This run uses the ASAP7 PDK with modified .lib files. The gates' delay, capacitance and power values were changed, so the results differ from those of the original ASAP7. The other PDK files (.lef, .gds, wire RC) are unchanged.

`src/rtl/branch_pkg.sv`:
```
// branch_pkg: branch type encoding and 2-bit saturating counter helpers
package branch_pkg;
  typedef enum logic [2:0] {
    BR_NONE = 3'd0,
    BEQ     = 3'd1,
    BNE     = 3'd2,
    BLEZ    = 3'd3,
    BGTZ    = 3'd4,
    BLTZ    = 3'd5,
    BGEZ    = 3'd6,
    BR_RSVD = 3'd7
  } br_type_t;
  localparam logic [1:0] CTR_RESET = 2'b01;
  function automatic logic [1:0] sat_inc(input logic [1:0] c);
    return (c == 2'b11) ? c : c + 2'b01;
  endfunction
  function automatic logic [1:0] sat_dec(input logic [1:0] c);
    return (c == 2'b00) ? c : c - 2'b01;
  endfunction
endpackage

```
`src/rtl/bht_counter_table.sv`:
```
// bht_counter_table: DEPTH x 2-bit saturating counters, async lookup read, sync update write
module bht_counter_table
  import branch_pkg::*;
#(
  parameter int DEPTH = 64,
  parameter int IDX_W = $clog2(DEPTH)
) (
  input  logic             clk,
  input  logic             rst_n,
  input  logic [IDX_W-1:0] rd_idx,
  output logic [1:0]       rd_ctr,
  input  logic             wr_en,
  input  logic [IDX_W-1:0] wr_idx,
  input  logic             wr_taken
);
  logic [1:0] ctr_q [DEPTH];
  logic [1:0] ctr_d [DEPTH];
  assign rd_ctr = ctr_q[rd_idx];
  always_comb begin
    ctr_d = ctr_q;
    if (wr_en) ctr_d[wr_idx] = wr_taken ? sat_inc(ctr_q[wr_idx]) : sat_dec(ctr_q[wr_idx]);
  end
  always_ff @(posedge clk or negedge rst_n) begin
    if (!rst_n) ctr_q <= '{default: CTR_RESET};
    else ctr_q <= ctr_d;
  end
endmodule

```
`src/rtl/branch_resolve_unit.sv`:
```
// branch_resolve_unit: resolves MIPS conditional branches one cycle after issue and trains a BHT.
// Optional resolved/mispredict counters are built when BRANCH_STATS_EN is defined.
module branch_resolve_unit
  import branch_pkg::*;
#(
  parameter int DATA_W    = 32,
  parameter int PC_W      = 32,
  parameter int BHT_DEPTH = 64
) (
  input  logic              clk,
  input  logic              rst_n,
  input  logic              br_valid,
  input  logic [2:0]        br_type,
  input  logic [DATA_W-1:0] br_rs,
  input  logic [DATA_W-1:0] br_rt,
  input  logic [PC_W-1:0]   br_pc,
  input  logic              br_pred_taken,
  input  logic              flush,
  input  logic [PC_W-1:0]   lk_pc,
  output logic              lk_taken,
  output logic              res_valid,
  output logic              res_taken,
  output logic              res_mispredict,
  output logic [31:0]       stat_branches,
  output logic [31:0]       stat_mispred
);
  localparam int IDX_W = $clog2(BHT_DEPTH);
  logic       rs_neg, rs_zero, taken, known, issue;
  logic       res_valid_d, res_taken_d, res_mispredict_d;
  logic       res_valid_q, res_taken_q, res_mispredict_q;
  logic [1:0] lk_ctr;
  logic       unused;
  br_type_t   kind;
  always_comb begin
    kind    = br_type_t'(br_type);
    rs_neg  = br_rs[DATA_W-1];
    rs_zero = (br_rs == '0);
    taken   = (kind == BEQ)  ? (br_rs == br_rt) :
              (kind == BNE)  ? (br_rs != br_rt) :
              (kind == BLEZ) ? (rs_neg | rs_zero) :
              (kind == BGTZ) ? (!rs_neg && !rs_zero) :
              (kind == BLTZ) ? rs_neg :
              (kind == BGEZ) ? !rs_neg : 1'b0;
    known   = (kind != BR_NONE) && (kind != BR_RSVD);
    issue   = br_valid && known && !flush;
    res_valid_d      = issue;
    res_taken_d      = issue && taken;
    res_mispredict_d = issue && (taken != br_pred_taken);
  end
  always_ff @(posedge clk or negedge rst_n) begin
    if (!rst_n) begin
      res_valid_q      <= 1'b0;
      res_taken_q      <= 1'b0;
      res_mispredict_q <= 1'b0;
    end else begin
      res_valid_q      <= res_valid_d;
      res_taken_q      <= res_taken_d;
      res_mispredict_q <= res_mispredict_d;
    end
  end
  assign res_valid      = res_valid_q;
  assign res_taken      = res_taken_q;
  assign res_mispredict = res_mispredict_q;
  bht_counter_table #(.DEPTH(BHT_DEPTH), .IDX_W(IDX_W)) u_bht (
    .clk      (clk),
    .rst_n    (rst_n),
    .rd_idx   (lk_pc[IDX_W+1:2]),
    .rd_ctr   (lk_ctr),
    .wr_en    (issue),
    .wr_idx   (br_pc[IDX_W+1:2]),
    .wr_taken (taken)
  );
  assign lk_taken = lk_ctr[1];
  // PC bits outside the index field and the counter LSB are intentionally not consumed
  assign unused = ^{br_pc, lk_pc, lk_ctr[0]};
`ifdef BRANCH_STATS_EN
  logic [31:0] stat_branches_d, stat_branches_q, stat_mispred_d, stat_mispred_q;
  always_comb begin
    stat_branches_d = (issue && stat_branches_q != '1) ? stat_branches_q + 32'd1 : stat_branches_q;
    stat_mispred_d  = (res_mispredict_d && stat_mispred_q != '1) ? stat_mispred_q + 32'd1 : stat_mispred_q;
  end
  always_ff @(posedge clk or negedge rst_n) begin
    if (!rst_n) begin
      stat_branches_q <= '0;
      stat_mispred_q  <= '0;
    end else begin
      stat_branches_q <= stat_branches_d;
      stat_mispred_q  <= stat_mispred_d;
    end
  end
  assign stat_branches = stat_branches_q;
  assign stat_mispred  = stat_mispred_q;
`else
  assign stat_branches = '0;
  assign stat_mispred  = '0;
`endif
endmodule
```
`config.mk`:
```
export PLATFORM = asap7
export DESIGN_NAME = branch_resolve_unit
export DESIGN_NICKNAME = d
export VERILOG_FILES = /design/src/rtl/branch_pkg.sv /design/src/rtl/bht_counter_table.sv /design/src/rtl/branch_resolve_unit.sv
export SDC_FILE = /design/constraint.sdc
export NUM_CORES = 1
export LEC_CHECK = 0
export BUFFER_PORTS_ARGS = -buffer_cell BUFx3_ASAP7_75t_R
export CAP_MARGIN = 15
export CORE_AREA = 2 2 20.3 20.5
export CORNER = TC
export DETAILED_ROUTE_END_ITERATION = 10
export DIE_AREA = 0 0 22.3 22.5
export GPL_ROUTABILITY_DRIVEN = 0
export PLACE_DENSITY_LB_ADDON = 0.1
export SLEW_MARGIN = 20
export SYNTH_ARGS = -nofsm -noshare
export SYNTH_HDL_FRONTEND = slang
export SYNTH_HIERARCHICAL = 1
export SYNTH_MINIMUM_KEEP_SIZE = 0
export SYNTH_SLANG_ARGS = --single-unit
export TC_NLDM_LIB_FILES = /design/modified/asap7sc7p5t_AO_RVT_TT_nldm_211120.lib /design/modified/asap7sc7p5t_INVBUF_RVT_TT_nldm_220122.lib /design/modified/asap7sc7p5t_OA_RVT_TT_nldm_211120.lib /design/modified/asap7sc7p5t_SIMPLE_RVT_TT_nldm_211120.lib /design/modified/asap7sc7p5t_SEQ_RVT_TT_nldm_220123.lib
export TNS_END_PERCENT = 30
```
`constraint.sdc`:
```
# times in ps, capacitances in fF
create_clock -name clk -period 1580 [get_ports clk]
set_input_delay 474 -clock clk [delete_from_list [all_inputs] [get_ports clk]]
set_output_delay 474 -clock clk [all_outputs]
set_load 1 [all_outputs]
```
`asap7_excerpts/config.mk`:
```
# Some lines of asap7/config.mk
# A value set with ?= is a default, which the design's own settings replace.
export DONT_USE_CELLS          = *x1p*_ASAP7* *xp*_ASAP7*
export DONT_USE_CELLS          += SDF* ICG*
export PLACE_DENSITY ?= 0.60
export MIN_ROUTING_LAYER       ?= M2
export MIN_CLK_ROUTING_LAYER   ?= M4
export MAX_ROUTING_LAYER       ?= M7
```
`asap7_excerpts/tech.lef`:
```
# Some lines of asap7/lef/asap7_tech_1x_201209.lef
LAYER M1
  TYPE ROUTING ;
  DIRECTION VERTICAL ;
  PITCH 0.036 ;
  WIDTH 0.018 ;
END M1
LAYER M2
  TYPE ROUTING ;
  DIRECTION HORIZONTAL ;
  WIDTH 0.018 ;
  PITCH 0.045 0.036 ;
END M2
LAYER M3
  TYPE ROUTING ;
  DIRECTION VERTICAL ;
  PITCH 0.036 ;
  WIDTH 0.018 ;
END M3
LAYER M4
  TYPE ROUTING ;
  DIRECTION HORIZONTAL ;
  PITCH 0.048 ;
  WIDTH 0.024 ;
END M4
LAYER M5
  TYPE ROUTING ;
  DIRECTION VERTICAL ;
  PITCH 0.048 ;
  WIDTH 0.024 ;
END M5
LAYER M6
  TYPE ROUTING ;
  DIRECTION HORIZONTAL ;
  PITCH 0.064 ;
  WIDTH 0.032 ;
END M6
LAYER M7
  TYPE ROUTING ;
  DIRECTION VERTICAL ;
  PITCH 0.064 ;
  WIDTH 0.032 ;
  TYPE ROUTING ;
  DIRECTION VERTICAL ;
END M7
# Some lines of asap7/lef/asap7sc7p5t_28_R_1x_220121a.lef
SITE asap7sc7p5t
  CLASS CORE ;
  SIZE 0.054 BY 0.270 ;
END asap7sc7p5t
```
`asap7_excerpts/setRC.tcl`:
```
# Some lines of asap7/setRC.tcl
# Resistance in kohm and capacitance in fF, per um of wire. Final timing uses extracted values instead.
set_layer_rc -layer M2 -resistance 4.62311E-02 -capacitance 1.84542E-01
set_layer_rc -layer M3 -resistance 3.63251E-02 -capacitance 1.53955E-01
set_layer_rc -layer M4 -resistance 2.03083E-02 -capacitance 1.89434E-01
set_layer_rc -layer M5 -resistance 1.93005E-02 -capacitance 1.71593E-01
set_layer_rc -layer M6 -resistance 1.18619E-02 -capacitance 1.76146E-01
set_layer_rc -layer M7 -resistance 1.25311E-02 -capacitance 1.47030E-01
set_wire_rc -signal -resistance 3.23151E-02 -capacitance 1.73323E-01
set_wire_rc -clock -resistance 5.13971E-02 -capacitance 1.44549E-01
```
`asap7_excerpts/modified/cells.lib`:
```
/* modified .lib (not the original values) */
/* An excerpt, not the whole library; the values are the modified ones that the flow read. Cells:
   for some kinds of gate, the type with the most total area after synthesis of run 1. Some cells of
   the worst setup path after synthesis of run 1 are included. Delay tables are given for some arcs
   of that path, cut to the rows and columns near its slews and loads. Where several tables fit an
   arc's edges, the slowest sets its delay; tables that set no delay on this path are left out.
   Further tables are examples, with their first few index points only. All files have the units and
   conditions of the first. Everything else is left out. */
/* /design/modified/asap7sc7p5t_AO_RVT_TT_nldm_211120.lib (modified) */
library (asap7sc7p5t_AO_RVT_TT_nldm_211120) {
  delay_model : table_lookup;
  capacitive_load_unit (1,ff);
  leakage_power_unit : "1pW";
  time_unit : "1ps";
  voltage_unit : "1V";
  input_threshold_pct_fall : 50;
  input_threshold_pct_rise : 50;
  nom_voltage : 0.7;
  output_threshold_pct_fall : 50;
  output_threshold_pct_rise : 50;
  slew_lower_threshold_pct_fall : 10;
  slew_lower_threshold_pct_rise : 10;
  slew_upper_threshold_pct_fall : 90;
  slew_upper_threshold_pct_rise : 90;
  lu_table_template (delay_template_7x7_x1) {
    variable_1 : input_net_transition;
    variable_2 : total_output_net_capacitance;
  }
  cell (AO21x1_ASAP7_75t_R) {
    area : 0.08748;
    leakage_power () {
      value : 120.12;
    }
    pin (Y) {
      direction : output;
      function : "(A1 * A2) + (B)";
      timing () {
        related_pin : "B";
        timing_sense : positive_unate;
        timing_type : combinational;
        when : "(!A1 * A2)";
        cell_fall (delay_template_7x7_x1) {
          index_1 ("5, 10, 20, 40");
          index_2 ("0.72, 1.44");
          values ( \
            "15.8156, 18.1345", \
            "16.7644, 19.0835", \
            "18.7092, 21.0129", \
            "21.9957, 24.3771" \
          );
        }
      }
    }
    pin (A1) {
      direction : input;
      capacitance : 0.778435;
      rise_capacitance : 0.778435;
      fall_capacitance : 0.766471;
    }
    pin (A2) {
      direction : input;
      capacitance : 0.798028;
      rise_capacitance : 0.798028;
      fall_capacitance : 0.797454;
    }
    pin (B) {
      direction : input;
      capacitance : 0.799032;
      rise_capacitance : 0.790314;
      fall_capacitance : 0.799032;
    }
  }
}
/* /design/modified/asap7sc7p5t_INVBUF_RVT_TT_nldm_220122.lib (modified) */
library (asap7sc7p5t_INVBUF_RVT_TT_nldm_211120) {
  lu_table_template (delay_template_7x7_x1) {
    variable_1 : input_net_transition;
    variable_2 : total_output_net_capacitance;
  }
  cell (BUFx2_ASAP7_75t_R) {
    area : 0.0729;
    leakage_power () {
      value : 160.983;
    }
    pin (Y) {
      direction : output;
      function : "A";
      timing () {
        related_pin : "A";
        timing_sense : positive_unate;
        timing_type : combinational;
        cell_fall (delay_template_7x7_x1) {
          index_1 ("5, 10, 20, 40");
          index_2 ("5.76, 11.52");
          values ( \
            "29.7264, 40.4692", \
            "31.6218, 42.3651", \
            "35.5372, 46.3938", \
            "42.9633, 53.75" \
          );
        }
      }
    }
    pin (A) {
      direction : input;
      capacitance : 0.737305;
      rise_capacitance : 0.737305;
      fall_capacitance : 0.737237;
    }
  }
  cell (INVx1_ASAP7_75t_R) {
    area : 0.04374;
    leakage_power () {
      value : 39.3923;
    }
    pin (Y) {
      direction : output;
      function : "!A";
      timing () {
        related_pin : "A";
        timing_sense : negative_unate;
        timing_type : combinational;
        cell_rise (delay_template_7x7_x1) {
          index_1 ("5, 10, 20");
          index_2 ("0.72, 1.44");
          values ( \
            "6.83808, 9.74284", \
            "8.61237, 11.4997", \
            "11.4773, 15.1159" \
          );
        }
      }
    }
    pin (A) {
      direction : input;
      capacitance : 0.613729;
      rise_capacitance : 0.613729;
      fall_capacitance : 0.613451;
    }
  }
}
/* /design/modified/asap7sc7p5t_OA_RVT_TT_nldm_211120.lib (modified) */
library (asap7sc7p5t_OA_RVT_TT_nldm_211120) {
  lu_table_template (delay_template_7x7_x1) {
    variable_1 : input_net_transition;
    variable_2 : total_output_net_capacitance;
  }
  power_lut_template (power_template_7x7_x1) {
    variable_1 : input_transition_time;
    variable_2 : total_output_net_capacitance;
  }
  cell (OA211x2_ASAP7_75t_R) {
    area : 0.11664;
    leakage_power () {
      value : 134.679;
    }
    pin (Y) {
      direction : output;
      function : "(A1 * B * C) + (A2 * B * C)";
      timing () {
        related_pin : "A2";
        timing_sense : positive_unate;
        timing_type : combinational;
        cell_fall (delay_template_7x7_x1) {
          index_1 ("20, 40, 80");
          index_2 ("1.44, 2.88");
          values ( \
            "44.026, 48.8897", \
            "52.2184, 57.0218", \
            "65.5517, 70.6013" \
          );
        }
      }
      timing () {
        related_pin : "B";
        timing_sense : positive_unate;
        timing_type : combinational;
        when : "(A1 * A2 * C)";
        cell_fall (delay_template_7x7_x1) {
          index_1 ("10, 20, 40");
          index_2 ("1.44, 2.88");
          values ( \
            "45.3075, 50.2801", \
            "49.367, 54.3156", \
            "58.7052, 63.5883" \
          );
        }
      }
      internal_power () {
        related_pin : "C";
        when : "(!A1 * A2 * B)";
        rise_power (power_template_7x7_x1) {
          index_1 ("5, 10, 20");
          index_2 ("1.44, 2.88, 5.76");
          values ( \
            "0.12954, 0.133795, 0.139232", \
            "0.128183, 0.132534, 0.138344", \
            "0.127217, 0.131234, 0.136695" \
          );
        }
      }
    }
    pin (A1) {
      direction : input;
      capacitance : 0.502735;
      rise_capacitance : 0.497617;
      fall_capacitance : 0.502735;
    }
    pin (A2) {
      direction : input;
      capacitance : 0.532415;
      rise_capacitance : 0.532151;
      fall_capacitance : 0.532415;
    }
    pin (B) {
      direction : input;
      capacitance : 0.405626;
      rise_capacitance : 0.405626;
      fall_capacitance : 0.399175;
    }
    pin (C) {
      direction : input;
      capacitance : 0.416588;
      rise_capacitance : 0.416588;
      fall_capacitance : 0.407732;
    }
  }
}
/* /design/modified/asap7sc7p5t_SIMPLE_RVT_TT_nldm_211120.lib (modified) */
library (asap7sc7p5t_SIMPLE_RVT_TT_nldm_211120) {
  lu_table_template (delay_template_7x7_x1) {
    variable_1 : input_net_transition;
    variable_2 : total_output_net_capacitance;
  }
  power_lut_template (power_template_7x7_x1) {
    variable_1 : input_transition_time;
    variable_2 : total_output_net_capacitance;
  }
  cell (AND2x2_ASAP7_75t_R) {
    area : 0.08748;
    leakage_power () {
      value : 211.198;
    }
    pin (Y) {
      direction : output;
      function : "(A * B)";
      timing () {
        related_pin : "A";
        timing_sense : positive_unate;
        timing_type : combinational;
        cell_rise (delay_template_7x7_x1) {
          index_1 ("5, 10, 20");
          index_2 ("1.44, 2.88, 5.76");
          values ( \
            "15.8935, 18.8242, 23.9161", \
            "16.8842, 19.8061, 24.9176", \
            "18.7724, 21.6893, 26.7878" \
          );
        }
      }
    }
    pin (A) {
      direction : input;
      capacitance : 0.512326;
      rise_capacitance : 0.512326;
      fall_capacitance : 0.498309;
    }
    pin (B) {
      direction : input;
      capacitance : 0.557901;
      rise_capacitance : 0.557586;
      fall_capacitance : 0.557901;
    }
  }
  cell (MAJx3_ASAP7_75t_R) {
    area : 0.1458;
    leakage_power () {
      value : 304.795;
    }
    pin (Y) {
      direction : output;
      function : "(A * B) + (A * C) + (B * C)";
      timing () {
        related_pin : "A";
        timing_sense : positive_unate;
        timing_type : combinational;
        cell_rise (delay_template_7x7_x1) {
          index_1 ("5, 10");
          index_2 ("1.44, 2.88, 5.76");
          values ( \
            "21.9487, 24.7549, 29.3662", \
            "23.2934, 26.0963, 30.7039" \
          );
        }
      }
    }
    pin (A) {
      direction : input;
      capacitance : 0.65075;
      rise_capacitance : 0.65075;
      fall_capacitance : 0.650391;
    }
    pin (B) {
      direction : input;
      capacitance : 1.23041;
      rise_capacitance : 1.21975;
      fall_capacitance : 1.23041;
    }
    pin (C) {
      direction : input;
      capacitance : 1.0448;
      rise_capacitance : 1.0448;
      fall_capacitance : 1.04328;
    }
  }
  cell (NAND2x1_ASAP7_75t_R) {
    area : 0.08748;
    leakage_power () {
      value : 110.395;
    }
    pin (Y) {
      direction : output;
      function : "(!A) + (!B)";
      timing () {
        related_pin : "A";
        timing_sense : negative_unate;
        timing_type : combinational;
        cell_rise (delay_template_7x7_x1) {
          index_1 ("5, 10, 20");
          index_2 ("0.72, 1.44");
          values ( \
            "15.2543, 19.6117", \
            "17.776, 22.2764", \
            "23.1535, 27.5691" \
          );
        }
      }
      internal_power () {
        related_pin : "B";
        rise_power (power_template_7x7_x1) {
          index_1 ("5, 10");
          index_2 ("0.72, 1.44");
          values ( \
            "0.114398, 0.118949", \
            "0.109898, 0.113463" \
          );
        }
      }
    }
    pin (A) {
      direction : input;
      capacitance : 1.01989;
      rise_capacitance : 1.01989;
      fall_capacitance : 0.98259;
    }
    pin (B) {
      direction : input;
      capacitance : 1.02004;
      rise_capacitance : 1.01851;
      fall_capacitance : 1.02004;
    }
  }
  cell (NOR2x1_ASAP7_75t_R) {
    area : 0.08748;
    leakage_power () {
      value : 64.009;
    }
    pin (Y) {
      direction : output;
      function : "(!A * !B)";
      timing () {
        related_pin : "A";
        timing_sense : negative_unate;
        timing_type : combinational;
        cell_rise (delay_template_7x7_x1) {
          index_1 ("5, 10, 20");
          index_2 ("0.72, 1.44");
          values ( \
            "8.54645, 11.13", \
            "9.93105, 12.535", \
            "12.1294, 15.0269" \
          );
        }
      }
    }
    pin (A) {
      direction : input;
      capacitance : 1.2517;
      rise_capacitance : 1.20468;
      fall_capacitance : 1.2517;
    }
    pin (B) {
      direction : input;
      capacitance : 1.27147;
      rise_capacitance : 1.27147;
      fall_capacitance : 1.26839;
    }
  }
  cell (OR3x1_ASAP7_75t_R) {
    area : 0.08748;
    leakage_power () {
      value : 84.9564;
    }
    pin (Y) {
      direction : output;
      function : "(A) + (B) + (C)";
      timing () {
        related_pin : "B";
        timing_sense : positive_unate;
        timing_type : combinational;
        cell_fall (delay_template_7x7_x1) {
          index_1 ("5, 10, 20");
          index_2 ("0.72, 1.44, 2.88");
          values ( \
            "39.2252, 44.3718, 52.8342", \
            "40.856, 45.9834, 54.4744", \
            "44.2815, 49.4111, 57.8973" \
          );
        }
      }
      timing () {
        related_pin : "C";
        timing_sense : positive_unate;
        timing_type : combinational;
        cell_fall (delay_template_7x7_x1) {
          index_1 ("5, 10, 20");
          index_2 ("0.72, 1.44");
          values ( \
            "39.9837, 45.0961", \
            "41.5758, 46.7192", \
            "44.5624, 49.6986" \
          );
        }
      }
    }
    pin (A) {
      direction : input;
      capacitance : 0.727556;
      rise_capacitance : 0.727556;
      fall_capacitance : 0.724977;
    }
    pin (B) {
      direction : input;
      capacitance : 0.680266;
      rise_capacitance : 0.666344;
      fall_capacitance : 0.680266;
    }
    pin (C) {
      direction : input;
      capacitance : 0.680618;
      rise_capacitance : 0.665397;
      fall_capacitance : 0.680618;
    }
  }
  cell (TIEHIx1_ASAP7_75t_R) {
    area : 0.04374;
    leakage_power () {
      value : 0.762845;
    }
    pin (H) {
      direction : output;
      function : "1";
    }
  }
  cell (XNOR2x2_ASAP7_75t_R) {
    area : 0.16038;
    leakage_power () {
      value : 274.383;
    }
    pin (Y) {
      direction : output;
      function : "(A * B) + (!A * !B)";
      timing () {
        related_pin : "A";
        timing_sense : positive_unate;
        timing_type : combinational;
        when : "B";
        cell_rise (delay_template_7x7_x1) {
          index_1 ("5, 10, 20");
          index_2 ("1.44, 2.88");
          values ( \
            "23.6847, 27.6819", \
            "24.9335, 28.9302", \
            "27.3651, 31.3484" \
          );
        }
      }
    }
    pin (A) {
      direction : input;
      capacitance : 1.27418;
      rise_capacitance : 1.26859;
      fall_capacitance : 1.27418;
    }
    pin (B) {
      direction : input;
      capacitance : 1.23186;
      rise_capacitance : 1.23186;
      fall_capacitance : 1.09486;
    }
  }
}
/* /design/modified/asap7sc7p5t_SEQ_RVT_TT_nldm_220123.lib (modified) */
library (asap7sc7p5t_SEQ_RVT_TT_nldm_220123) {
  lu_table_template (delay_template_7x7) {
    variable_1 : input_net_transition;
    variable_2 : total_output_net_capacitance;
  }
  power_lut_template (passive_power_template_7x1) {
    variable_1 : input_transition_time;
  }
  cell (DFFASRHQNx1_ASAP7_75t_R) {
    area : 0.37908;
    leakage_power () {
      value : 248.157;
    }
    pin (QN) {
      direction : output;
      function : "IQN";
      timing () {
        related_pin : "CLK";
        timing_sense : non_unate;
        timing_type : rising_edge;
        cell_rise (delay_template_7x7) {
          index_1 ("5, 10");
          index_2 ("0.72, 1.44");
          values ( \
            "56.9275, 62.6846", \
            "58.8419, 64.5971" \
          );
        }
      }
    }
    pin (CLK) {
      direction : input;
      capacitance : 0.615656;
      rise_capacitance : 0.615656;
      fall_capacitance : 0.613258;
      internal_power () {
        when : "(!D * !RESETN * !SETN * !QN)";
        rise_power (passive_power_template_7x1) {
          index_1 ("5, 10, 20");
          values ( \
            "0.170889, 0.169029, 0.165906" \
          );
        }
      }
    }
    pin (D) {
      direction : input;
      capacitance : 0.747033;
      rise_capacitance : 0.747033;
      fall_capacitance : 0.743144;
    }
    pin (RESETN) {
      direction : input;
      capacitance : 0.983921;
      rise_capacitance : 0.983921;
      fall_capacitance : 0.980641;
    }
    pin (SETN) {
      direction : input;
      capacitance : 1.43567;
      rise_capacitance : 1.43273;
      fall_capacitance : 1.43567;
    }
    ff (IQN,IQNN) {
      clear : "!SETN";
      clocked_on : "CLK";
      next_state : "!D";
      preset : "!RESETN";
    }
  }
}
```
# results with the modified .lib
; ---- Word-level counts from Yosys, hierarchy flattened
; Index checks and enable logic that the tools add are counted.
[totals]
out_inout_bits = 68
regBits = 131
elab_cells = 117
[classes]
addsub = 2
n_eq_ne = 11
magnitude_cmp = 3
muxes = 18
reduce_logical = 13
n_bitwise = 3
[ops]
columns = operator, count
row1 = $bwmux W128, 1
row2 = $eq A32 B32 Y1, 1
row3 = $logic_not A32 Y1, 1
row4 = $ne A32 B32 Y1, 1
row5 = $bmux W2 S6, 2
row6 = $mux W2, 8
row7 = $ge A7 B7 Y1 const B, 2
row8 = $not A6 Y7, 2
row9 = $demux W2 S6, 1
row10 = $eq A3 B3 Y1 const B, 3
row11 = $logic_and A1 B1 Y1, 7
row12 = $lt A7 B1 Y1 const B, 1
row13 = $eq A3 B2 Y1 const B, 2
row14 = $mux W1, 6
row15 = $eq A3 B1 Y1 const B, 1
row16 = $logic_not A1 Y1, 3
row17 = $ne A3 B3 Y1 const B, 1
row18 = $reduce_bool A3 Y1, 1
row19 = $add A2 B1 Y2 const B, 1
row20 = $eq A2 B2 Y1 const B, 1
row21 = $logic_not A2 Y1, 1
row22 = $sub A2 B1 Y2 const B, 1
row23 = $ne A1 B1 Y1, 1
row24 = $or A1 B1 Y1, 1

; ---- Longest topological paths before layout
; Gate-level depths: netlist of run 1.
[logic_depth]
depth_word = 9
mapped_depth = 12
depth_no_buf = 8

; ---- By module
; The synthesis of run 1 kept the hierarchy.
[by_module_without_submodules]
columns = mod, seq_area_each_um2, area_per_inst_um2, n_inst, cells_each
row1 = bht_counter_table, 48.522, 133.801, 1, 1094
row2 = branch_resolve_unit, 1.137, 15.236, 1, 145

; ---- Least setup slack after synthesis of run 1
; OpenSTA, ideal clock, no wires.
[synth_timing]
kind = input-to-output
startpoint = input lk_pc[3]
endpoint = output lk_taken
path_stages = 8
arrival_ps = 789.4
slack_ps = 316.6
required_ps = 1106.0
cell_sequence = BUFx2 BUFx2 OA211x2 OR3x1 OA211x2 OR3x1 OA211x2 AO21x1
[synth_between]
elab_chain_cells = 4
[synth_rtl]
columns = element, line
row1 = "start, declared", branch_resolve_unit.sv:19  ; input logic [PC_W-1:0] lk_pc,
row2 = $not A6 Y7 (not written as such), bht_counter_table.sv:18  ; assign rd_ctr = ctr_q[rd_idx];
row3 = $bmux W2 S6, bht_counter_table.sv:18
row4 = $mux W2 (not written as such) (2 in a row), bht_counter_table.sv:18
row5 = "end, declared", branch_resolve_unit.sv:20  ; output logic lk_taken,
; Every way passes these cells. The select of a mux whose other input is x is not followed.

; ---- Worst setup path in the final report of run 1
; Same ends and word-level chain as after synthesis.

; ---- The excerpt's cells in the synthesized netlist of run 1
[synth_cells_by_type]
columns = lib_cell, count, area_um2
row1 = DFFASRHQNx1, 131, 49.659
row2 = NAND2x1, 190, 16.621
row3 = OA211x2, 129, 15.047
row4 = AO21x1, 150, 13.122
row5 = BUFx2, 129, 9.404
row6 = AND2x2, 87, 7.611
row7 = XNOR2x2, 32, 5.132
row8 = NOR2x1, 58, 5.074
row9 = INVx1, 109, 4.768
row10 = OR3x1, 23, 2.012
row11 = MAJx3, 1, 0.146
row12 = TIEHIx1, 2, 0.087
row13 = types not in the excerpt (21), 198, 20.354
row14 = all cells, 1239, 149.037

; ---- Slew, load and delay along the worst setup path after synthesis of run 1
; OpenSTA, ideal clock, no wires.
[synth_launch]
kind = input-to-output
input_arrival_ps = 474.0
[synth_path_arcs]
columns = lib_cell, pins, edge_in_out, input_slew_ps, load_fF, arc_delay_ps, out_arrival_ps
row1 = BUFx2, A to Y, fall to fall, 0.0, 9.07, 34.0, 508.0
row2 = BUFx2, A to Y, fall to fall, 38.2, 7.27, 45.1, 553.1
row3 = OA211x2, A2 to Y, fall to fall, 32.3, 0.68, 46.5, 599.6
row4 = OR3x1, C to Y, fall to fall, 16.0, 0.40, 41.1, 640.7
row5 = OA211x2, B to Y, fall to fall, 14.1, 0.68, 44.4, 685.1
row6 = OR3x1, B to Y, fall to fall, 16.0, 0.40, 40.6, 725.7
row7 = OA211x2, B to Y, fall to fall, 14.1, 0.80, 44.8, 770.4
row8 = AO21x1, B to Y, fall to fall, 16.5, 1.00, 18.9, 789.4
[synth_path_end]
arrival_ps = 789.4
required_ps = 1106.0
slack_ps = 316.6

# results with the modified .lib
==> run metrics, run 1 <==
outcome=finished, final reports clean; worst-case clock skew=8.200 ps; root buffer cell=BUFx4; Worst-Skew Late Latency=111 ps; hold path depth=2; vias in the first global route=9263; Syn Area/Cell=0.1223 µm²; WL M4=317 µm; clock-pin slew on the worst setup and hold paths=21 ps; num ports=204; cts repair resizes=0; post-route ant nets=0; worst-margin pin slew=245.5 ps; area of the core=329.2 µm²; hold_buf cts=0; fill cell count=1805; CP endpoint kind=primary output; DRT Wirelength=3.682 mm; reg2reg end=u_bht/ctr_q[110]$_DFFE_PN1P_; power density over the cells=1614 nW/µm²; Worst Hold Endpoint=u_bht/ctr_q[42]$_DFFE_PN1P_; WL per Instance=2.553 µm; Area Growth Syn to Fin=10.41%; Final Hold Viols=0; DRC errors left=0; Slew Limit Fails=0; Vias/cell=7.131; Comb power frac=29.8%; Mapped Area=139.7 µm²; post-synthesis instance total=1143; worst vdd ir=0.0006697 V; CTS tree=built; DRT iter0 DRCs=227; Max Buffers Root-to-Sink=2; post-CTS setup buffers=0; Switching Fraction=43.24%; Fin Setup TNS=0 ps; nets@finish=1431; data required time at the worst endpoint=1106 ps; total congestion overflow=0; post-layout util=46.87%; Overall Global Routing Usage=8.756%; setup slack, reg-to-reg=973 ps; Sink Count=131; final setup fails=0; crit path time final=1358 ps; drt pass-1 iters=4; Tcrit/Tclk final=85.95%; H-tree Lvls=4; Starting Density=42.45%; largest net degree at the start of global routing=87; Row Count=67; wl on M2=1.390 mm; RSZ-0062 raised after global routing=no; final worst slack=222.0 ps; total CTS buffers=17; worst-path maximum fanout=64; crit path from=lk_pc[3]; Clock Power Share=44.3%; Seq pwr share=25.9%; M3 routed WL=1.822 mm; worst hold path class=flip-flop to flip-flop; Lkg Pwr=120.5 nW; Total Die Area=501.8 µm²; total number of vias=10.28k; global-route wire length before repair=5.481 mm; internal power=0.1412 mW; Max-slew headroom=23.29%; synthesis warning total=33; crit path kind=primary input to primary output; total power=0.2490 mW; antenna cells=0; pre-CTS setup slack=224.1 ps; Register-to-Register Path Depth=9; IO Port Bufs=87; WP data arrival=884 ps; number of max-cap violations=0; sw power=0.1077 mW; Worst Min Path Start=u_bht/ctr_q[42]$_DFFE_PN1P_; layout cell share with drive strength beyond 1=34.40%; RR Startpoint=u_bht/ctr_q[21]$_DFFE_PN0P_; Achievable Freq=0.7364 GHz; DP HPWL=2.485 mm; startpoint class of the critical path=primary input; Die H=22.50 µm; Die W=22.30 µm
==> power groups by stage <==
stage	registers, mW	clock network [mW]	logic [mW]
2_1_floorplan	0.0649	0	0.0643
3_3_place_gp	0.0659	0	0.0728
3_5_place_dp	0.0659	0	0.0732
4_1_cts	0.0646	0.112	0.0734
5_1_grt	0.0652	0.115	0.0782
6_report	0.0645	0.110	0.0742
==> layer usage <==
layer	track usage, %	share of wire [%]	up-vias
M7	0	0	-
M5	2.723	4.1	0
M1	-	-	3819
M6	0	0	0
M4	2.767	8.6	124
M2	19.34	38	5764
M3	17.79	49	576
==> stage by stage <==
step                cell area [µm²]  cells  hold slack (ps)
global placement              147.9   1409            78.00
detailed placement            147.9   1409            78.82
global route                  154.3   1442            79.82
floorplan                     148.1   1335            76.57
CTS                           153.8   1441            78.41
finish                        154.3   1442            78.33
==> critical path: stages <==
cell and delay [ps]:
BUFx3 94, NAND2x1 26, OA211x2 60, OR3x1 45, OA211x2 46, OR3x1 41, OA211x2 45, AO21x1 19
BUFx3 20
==> layout make-up <==
class	count	area, µm²	area share [%]
tie	195	8.529	5.528
clock inverter	11	1.327	0.8599
inverter	109	4.797	3.109
timing repair buffer	92	8.529	5.528
tap	134	3.907	2.533
clock buffer	21	4.651	3.015
sequential	131	49.66	32.19
multi-input combinational	749	72.89	47.24
==> sequential cells by signal (all words and copies together), names as in the netlist <==
name,flops
res_valid,1
res_taken,1
res_mispredict,1
u_bht/ctr_q,128
==> cell usage in the layout, fill, tap and decap left out, types with 3 or more instances in the layout <==
master / count
INVx4: 5
AND4x1: 8
BUFx16f: 4
NAND2x1: 166
OR5x1: 8
TIEHIx1: 131
OR2x2: 17
OR4x1: 6
INVx2: 3
XNOR2x2: 32
OA21x2: 87
AND3x1: 35
NOR2x1: 50
BUFx10: 16
OR3x1: 15
AND2x2: 87
TIELOx1: 64
BUFx3: 88
DFFASRHQNx1: 131
AO21x1: 129
OA211x2: 98
INVx1: 108
==> worst max-delay path by stage <==
stage,endpoint,slack [ps]
floorplan,lk_taken,344
global placement,lk_taken,225
detailed placement,lk_taken,224
CTS,lk_taken,225
global route,lk_taken,207
finish,lk_taken,222
No activity file was read; power rests on OpenSTA's default activity.
==> inputs of run 2 (changes only) <==
==> constraint.sdc (replaced) <==
# times in ps, capacitances in fF
create_clock -name clk -period 1260 [get_ports clk]
set_input_delay 378 -clock clk [delete_from_list [all_inputs] [get_ports clk]]
set_output_delay 378 -clock clk [all_outputs]
set_load 1 [all_outputs]
# results with the modified .lib
==> run 2 against run 1 <==
Net effect: hold slack gained 0.072 ps; power grew 27%; utilization is essentially flat; critical path depth is the same; via count grew 0.34%; global-route usage is essentially flat; worst setup slack lost 120 ps; combinational power grew 25%; clock-buffer cell count grew 1; register-to-register slack lost 270 ps; largest power group unchanged; highest routed layer unchanged.
==> run metrics, run 2 (synthesis gave the netlist of run 1 again) <==
DP HPWL=2.512 mm (was 2.485 mm); Max Buffers Root-to-Sink=2 (unchanged); crit path time final=1157 ps; data required time at the worst endpoint=882 ps (was 1106 ps); Sink Count=131 (unchanged); total CTS buffers=17 (unchanged); post-route ant nets=0 (unchanged); Die H=22.50 µm (unchanged); Max-slew headroom=33.62% (was 23.29%); clock-pin slew on the worst setup and hold paths=20 ps (was 21 ps); setup slack, reg-to-reg=705 ps (was 973 ps); crit path kind=primary input to primary output (unchanged); cts repair resizes=0 (unchanged); root buffer cell=BUFx4 (unchanged); outcome=finished, final reports clean (unchanged); total congestion overflow=0 (unchanged); final setup fails=0 (unchanged); Reg with most FFs=u_bht/ctr_q (unchanged); Worst Min Path Start=u_bht/ctr_q[26]$_DFFE_PN1P_ (was u_bht/ctr_q[42]$_DFFE_PN1P_); total number of vias=10.32k (was 10.28k); DP Area=148.3 µm² (was 147.9 µm²); Achievable Freq=0.8645 GHz; Placed Instances=1412 (was 1409); vias in the first global route=9267 (was 9263); area of the core=329.2 µm² (unchanged); Lkg Pwr=120.9 nW (was 120.5 nW); RR Startpoint=u_bht/ctr_q[21]$_DFFE_PN0P_ (unchanged); Comb power frac=29.4% (was 29.8%); Vias/cell=7.145 (was 7.131); drt pass-1 iters=4 (unchanged); largest net degree at the start of global routing=65 (was 87); reg2reg end=u_bht/ctr_q[110]$_DFFE_PN1P_ (unchanged); Register-to-Register Path Depth=9 (unchanged); commonest non-fill, non-tap cells in the layout=166 x NAND2x1, 131 x DFFASRHQNx1, 131 x TIEHIx1 (unchanged); Slew Limit Fails=0 (unchanged); Worst-Skew Late Latency=111 ps (about the same); power density over the cells=2052 nW/µm² (was 1614 nW/µm²); DRT Wirelength=3.692 mm (was 3.682 mm); worst-margin pin slew=212.4 ps (was 245.5 ps); WL per Instance=2.557 µm (was 2.553 µm); H-tree Lvls=4 (unchanged); pre-CTS setup slack=107.8 ps (was 224.1 ps); commonest non-fill, non-tap cell in the layout=NAND2x1 (unchanged); RSZ-0062 raised after global routing=no (unchanged); number of max-cap violations=0 (unchanged); crit path from=lk_pc[2] (was lk_pc[3]); hold_buf cts=0 (unchanged); Seq pwr share=25.5% (was 25.9%); Switching Fraction=42.74% (was 43.24%); nets@finish=1433 (was 1431); layout cell share with drive strength beyond 1=34.50% (was 34.40%); antenna cells=0 (unchanged); max FFs per register=128 (unchanged); IO Port Bufs=87 (unchanged); Final Hold Viols=0 (unchanged); Fin Setup TNS=0 ps (unchanged); fin cells=1444 (was 1442); sw power=0.1353 mW (was 0.1077 mW); startpoint class of the critical path=primary input (unchanged); Clock Power Share=45.1% (was 44.3%); DRT iter0 DRCs=192 (was 227); Row Count=67 (unchanged); DRC errors left=0 (unchanged); worst-path maximum fanout=17 (was 64); Tcrit/Tclk final=91.80%; CTS tree=built (unchanged); post-CTS setup buffers=0 (unchanged); hold path depth=2 (unchanged); internal power=0.1812 mW (was 0.1412 mW); CP endpoint kind=primary output (unchanged); num ports=204 (unchanged); Starting Density=42.45% (unchanged); Total Die Area=501.8 µm² (unchanged); final worst slack=103.3 ps (was 222.0 ps); post-route cell area=154.3 µm² (about the same); worst-case clock skew=8.510 ps (was 8.200 ps); worst vdd ir=0.001004 V (was 0.0006697 V); Area Growth Syn to Fin=10.42% (was 10.41%); worst hold path class=flip-flop to flip-flop (unchanged); post-layout util=46.87% (about the same); Worst Hold Endpoint=u_bht/ctr_q[26]$_DFFE_PN1P_ (was u_bht/ctr_q[42]$_DFFE_PN1P_); Overall Global Routing Usage=8.738% (was 8.756%); Die W=22.30 µm (unchanged); WP data arrival=779 ps (was 884 ps); global-route wire length before repair=5.441 mm (was 5.481 mm)
==> run 2: final cells by class <==
class,count,area [µm²]
Inverter,109,4.797
Tie cell,195,8.529
Sequential cell,131,49.66
Clock inverter,10,1.021
Clock buffer,22,4.972
Fill cell,1788,174.9
Multi-Input combinational cell,749,72.89
Timing Repair Buffer,94,8.529
Tap cell,134,3.907
==> run 2: stage by stage <==
step                      power (mW)  hold WS [ps]
after floorplan               0.1620         76.57
after global placement        0.1743         77.96
after detailed placement      0.1747         78.52
after CTS                     0.3178         78.24
after global routing          0.3282         80.12
final                         0.3166         78.40
==> run 2: worst max-delay path: stages <==
cell     delay [ps]
BUFx3            36
INVx1            62
OA211x2          83
OR3x1            44
OA211x2          46
OR3x1            41
OA211x2          45
AO21x1           19
BUFx3            20
==> run 2: layer usage <==
layer / share of wire, % / vias to the layer above / wire length [µm] / GRT usage [%]
M6: 0 / 0 / 0 / 0
M4: 9.2 / 131 / 339 / 2.638
M3: 48 / 604 / 1770 / 17.35
M2: 38 / 5760 / 1408 / 19.53
M7: 0 / - / 0 / 0
M5: 4.7 / 0 / 173 / 3.112
M1: - / 3823 / - / -
==> run 2: how the worst max path moves through the flow <==
stage | to
after floorplan | lk_taken
after global placement | lk_taken
after detailed placement | lk_taken
after CTS | lk_taken
after global routing | lk_taken
final | lk_taken
==> run 2: power groups by stage <==
stage	combinational [mW]	sequential, mW	clock [mW]
after detailed placement	0.0922	0.0825	0
after global routing	0.0979	0.0817	0.149
after floorplan	0.0806	0.0814	0
final	0.0930	0.0808	0.143
after global placement	0.0918	0.0825	0
after CTS	0.0925	0.0809	0.144
==> inputs of run 3 (changes only) <==
--- a/config.mk
+++ b/config.mk
@@ -7,6 +7,8 @@
 export LEC_CHECK = 0
 export BUFFER_PORTS_ARGS = -buffer_cell BUFx3_ASAP7_75t_R
 export CAP_MARGIN = 15
+export CELL_PAD_IN_SITES_DETAIL_PLACEMENT = 0
+export CELL_PAD_IN_SITES_GLOBAL_PLACEMENT = 1
 export CORE_AREA = 2 2 20.3 20.5
 export CORNER = TC
 export DETAILED_ROUTE_END_ITERATION = 10
# results with the modified .lib
==> run 3 against run 2 <==
Net effect: clock power is 5% lower; critical path depth stayed put; via count hardly changed; sequential power hardly changed; clock skew is 0.20 ps higher; routed wire length is 1.7% higher; fmax is 0.28% higher; sequential share of layout area is 0.34 points lower; combinational power is 0.8% higher; largest cell class unchanged.
==> run metrics, run 3 (synthesis gave the netlist of run 1 again) <==
CTS tree=built (unchanged); antenna cells=0 (unchanged); Tcrit/Tclk final=91.55% (was 91.80%); RSZ-0062 raised after global routing=no (unchanged); total number of vias=10.32k (about the same); area of the core=329.2 µm² (unchanged); crit path time final=1153 ps (was 1157 ps); Lkg Pwr=121.2 nW (was 120.9 nW); total power=0.3100 mW (was 0.3166 mW); H-tree Lvls=4 (unchanged); worst hold path class=flip-flop to flip-flop (unchanged); worst vdd ir=0.0008388 V (was 0.001004 V); global-route wire length before repair=5.492 mm (was 5.441 mm); WL per Instance=2.598 µm (was 2.557 µm); worst-margin pin slew=220.6 ps (was 212.4 ps); Slew Limit Fails=0 (unchanged); Worst Min Path Start=u_bht/ctr_q[86]$_DFFE_PN1P_ (was u_bht/ctr_q[26]$_DFFE_PN1P_); post-CTS setup buffers=0 (unchanged); data required time at the worst endpoint=882 ps (about the same); Die H=22.50 µm (unchanged); Starting Density=42.45% (unchanged); commonest non-fill, non-tap cells in the layout=166 x NAND2x1, 131 x DFFASRHQNx1, 131 x TIEHIx1 (unchanged); power density over the cells=1988 nW/µm² (was 2052 nW/µm²); IO Port Bufs=87 (unchanged); DRC errors left=0 (unchanged); Fin Setup TNS=0 ps (unchanged); Total Die Area=501.8 µm² (unchanged); FF+latch area=49.66 µm² (unchanged); cts repair resizes=0 (unchanged); clock-pin slew on the worst setup and hold paths=21 ps (was 20 ps); Area Growth Syn to Fin=11.59% (was 10.42%); outcome=finished, final reports clean (unchanged); root buffer cell=BUFx4 (unchanged); DRT Wirelength=3.756 mm (was 3.692 mm); hold path depth=2 (unchanged); Sink Count=131 (unchanged); Worst-Skew Late Latency=112 ps (was 111 ps); Worst Hold Endpoint=u_bht/ctr_q[86]$_DFFE_PN1P_ (was u_bht/ctr_q[26]$_DFFE_PN1P_); wl on M2=1.481 mm (was 1.408 mm); post-route ant nets=0 (unchanged); total CTS buffers=17 (unchanged); max FFs per register=128 (unchanged); Reg with most FFs=u_bht/ctr_q (unchanged); vias in the first global route=9005 (was 9267); fill cell count=1862 (was 1788); number of max-cap violations=0 (unchanged); Max-slew headroom=31.06% (was 33.62%); worst-case clock skew=8.714 ps (was 8.510 ps); Vias/cell=7.140 (was 7.145); hold_buf cts=0 (unchanged); nets@finish=1435 (was 1433); layout cell share with drive strength beyond 1=34.60% (was 34.50%); drt pass-1 iters=4 (unchanged); Achievable Freq=0.8669 GHz (was 0.8645 GHz); crit path kind=primary input to primary output (unchanged); worst-path maximum fanout=17 (unchanged); Die W=22.30 µm (unchanged); WL M4=307 µm (was 339 µm); RR Startpoint=u_bht/ctr_q[21]$_DFFE_PN0P_ (unchanged); commonest non-fill, non-tap cell in the layout=NAND2x1 (unchanged); Final Hold Viols=0 (unchanged); WP data arrival=775 ps (was 779 ps); Row Count=67 (unchanged); final setup fails=0 (unchanged); reg2reg end=u_bht/ctr_q[112]$_DFFE_PN1P_ (was u_bht/ctr_q[110]$_DFFE_PN1P_); total congestion overflow=0 (unchanged); multi-input logic area=72.89 µm² (unchanged); Max Buffers Root-to-Sink=2 (unchanged); Overall Global Routing Usage=8.869% (was 8.738%); M3 routed WL=1.812 mm (was 1.770 mm); startpoint class of the critical path=primary input (unchanged); CP endpoint kind=primary output (unchanged); num ports=204 (unchanged); DRT iter0 DRCs=263 (was 192); setup slack, reg-to-reg=695 ps (was 705 ps); Register-to-Register Path Depth=9 (unchanged); DP HPWL=2.563 mm (was 2.512 mm); largest net degree at the start of global routing=75 (was 65)
==> run 3: worst max path at each step <==
stage                         from  endpoint  slack, ps  cells after the start
after floorplan           lk_pc[3]  lk_taken        216                      8
after global routing      lk_pc[2]  lk_taken         98                      9
after detailed placement  lk_pc[2]  lk_taken        109                      9
final                     lk_pc[2]  lk_taken        107                      9
after global placement    lk_pc[2]  lk_taken        105                      9
after CTS                 lk_pc[2]  lk_taken        109                      9
==> run 3: per-stage QoR <==
stage          utilization [%]  hold WS (ps)  setup WS (ps)  cells  instance area [µm²]
6_report                 47.37         78.16          106.5   1446                155.9
5_1_grt                  47.37         80.13          98.47   1446                155.9
4_1_cts                  47.10         78.33          108.9   1444                155.1
3_5_place_dp             45.03         78.57          108.9   1412                148.2
3_3_place_gp             45.03         78.51          104.8   1412                148.2
2_1_floorplan                -         76.57          216.1   1335                148.1
==> run 3: worst max-delay path, cell delays in order <==
cell and delay [ps]:
BUFx3 36, INVx1 63, OA211x2 82, OR3x1 43, OA211x2 45, OR3x1 41, OA211x2 45, AO21x1 19
BUFx3 19
==> run 3: cell type report <==
| class | count | area share [%] |
|---|---|---|
| clock buffer | 19 | 2.571 |
| clock inverter | 13 | 1.795 |
| inverter | 109 | 3.076 |
| multi-input combinational | 749 | 46.74 |
| sequential | 131 | 31.85 |
| tap | 134 | 2.506 |
| tie | 195 | 5.470 |
| timing repair buffer | 96 | 5.993 |
==> run 3: layer usage <==
metal	track usage, %	part of all wire, %
M7	0	0
M6	0	0
M5	2.818	4.1
M4	2.775	8.2
M3	17.70	48
M2	19.92	39
==> run 3: report_power, final <==
| part | switching (mW) | leakage, nW | internal, mW |
|---|---|---|---|
| sequential | 0.0103 | 19.1 | 0.0705 |
| clock | 0.0730 | 8.43 | 0.0625 |
| combinational | 0.0560 | 93.7 | 0.0375 |
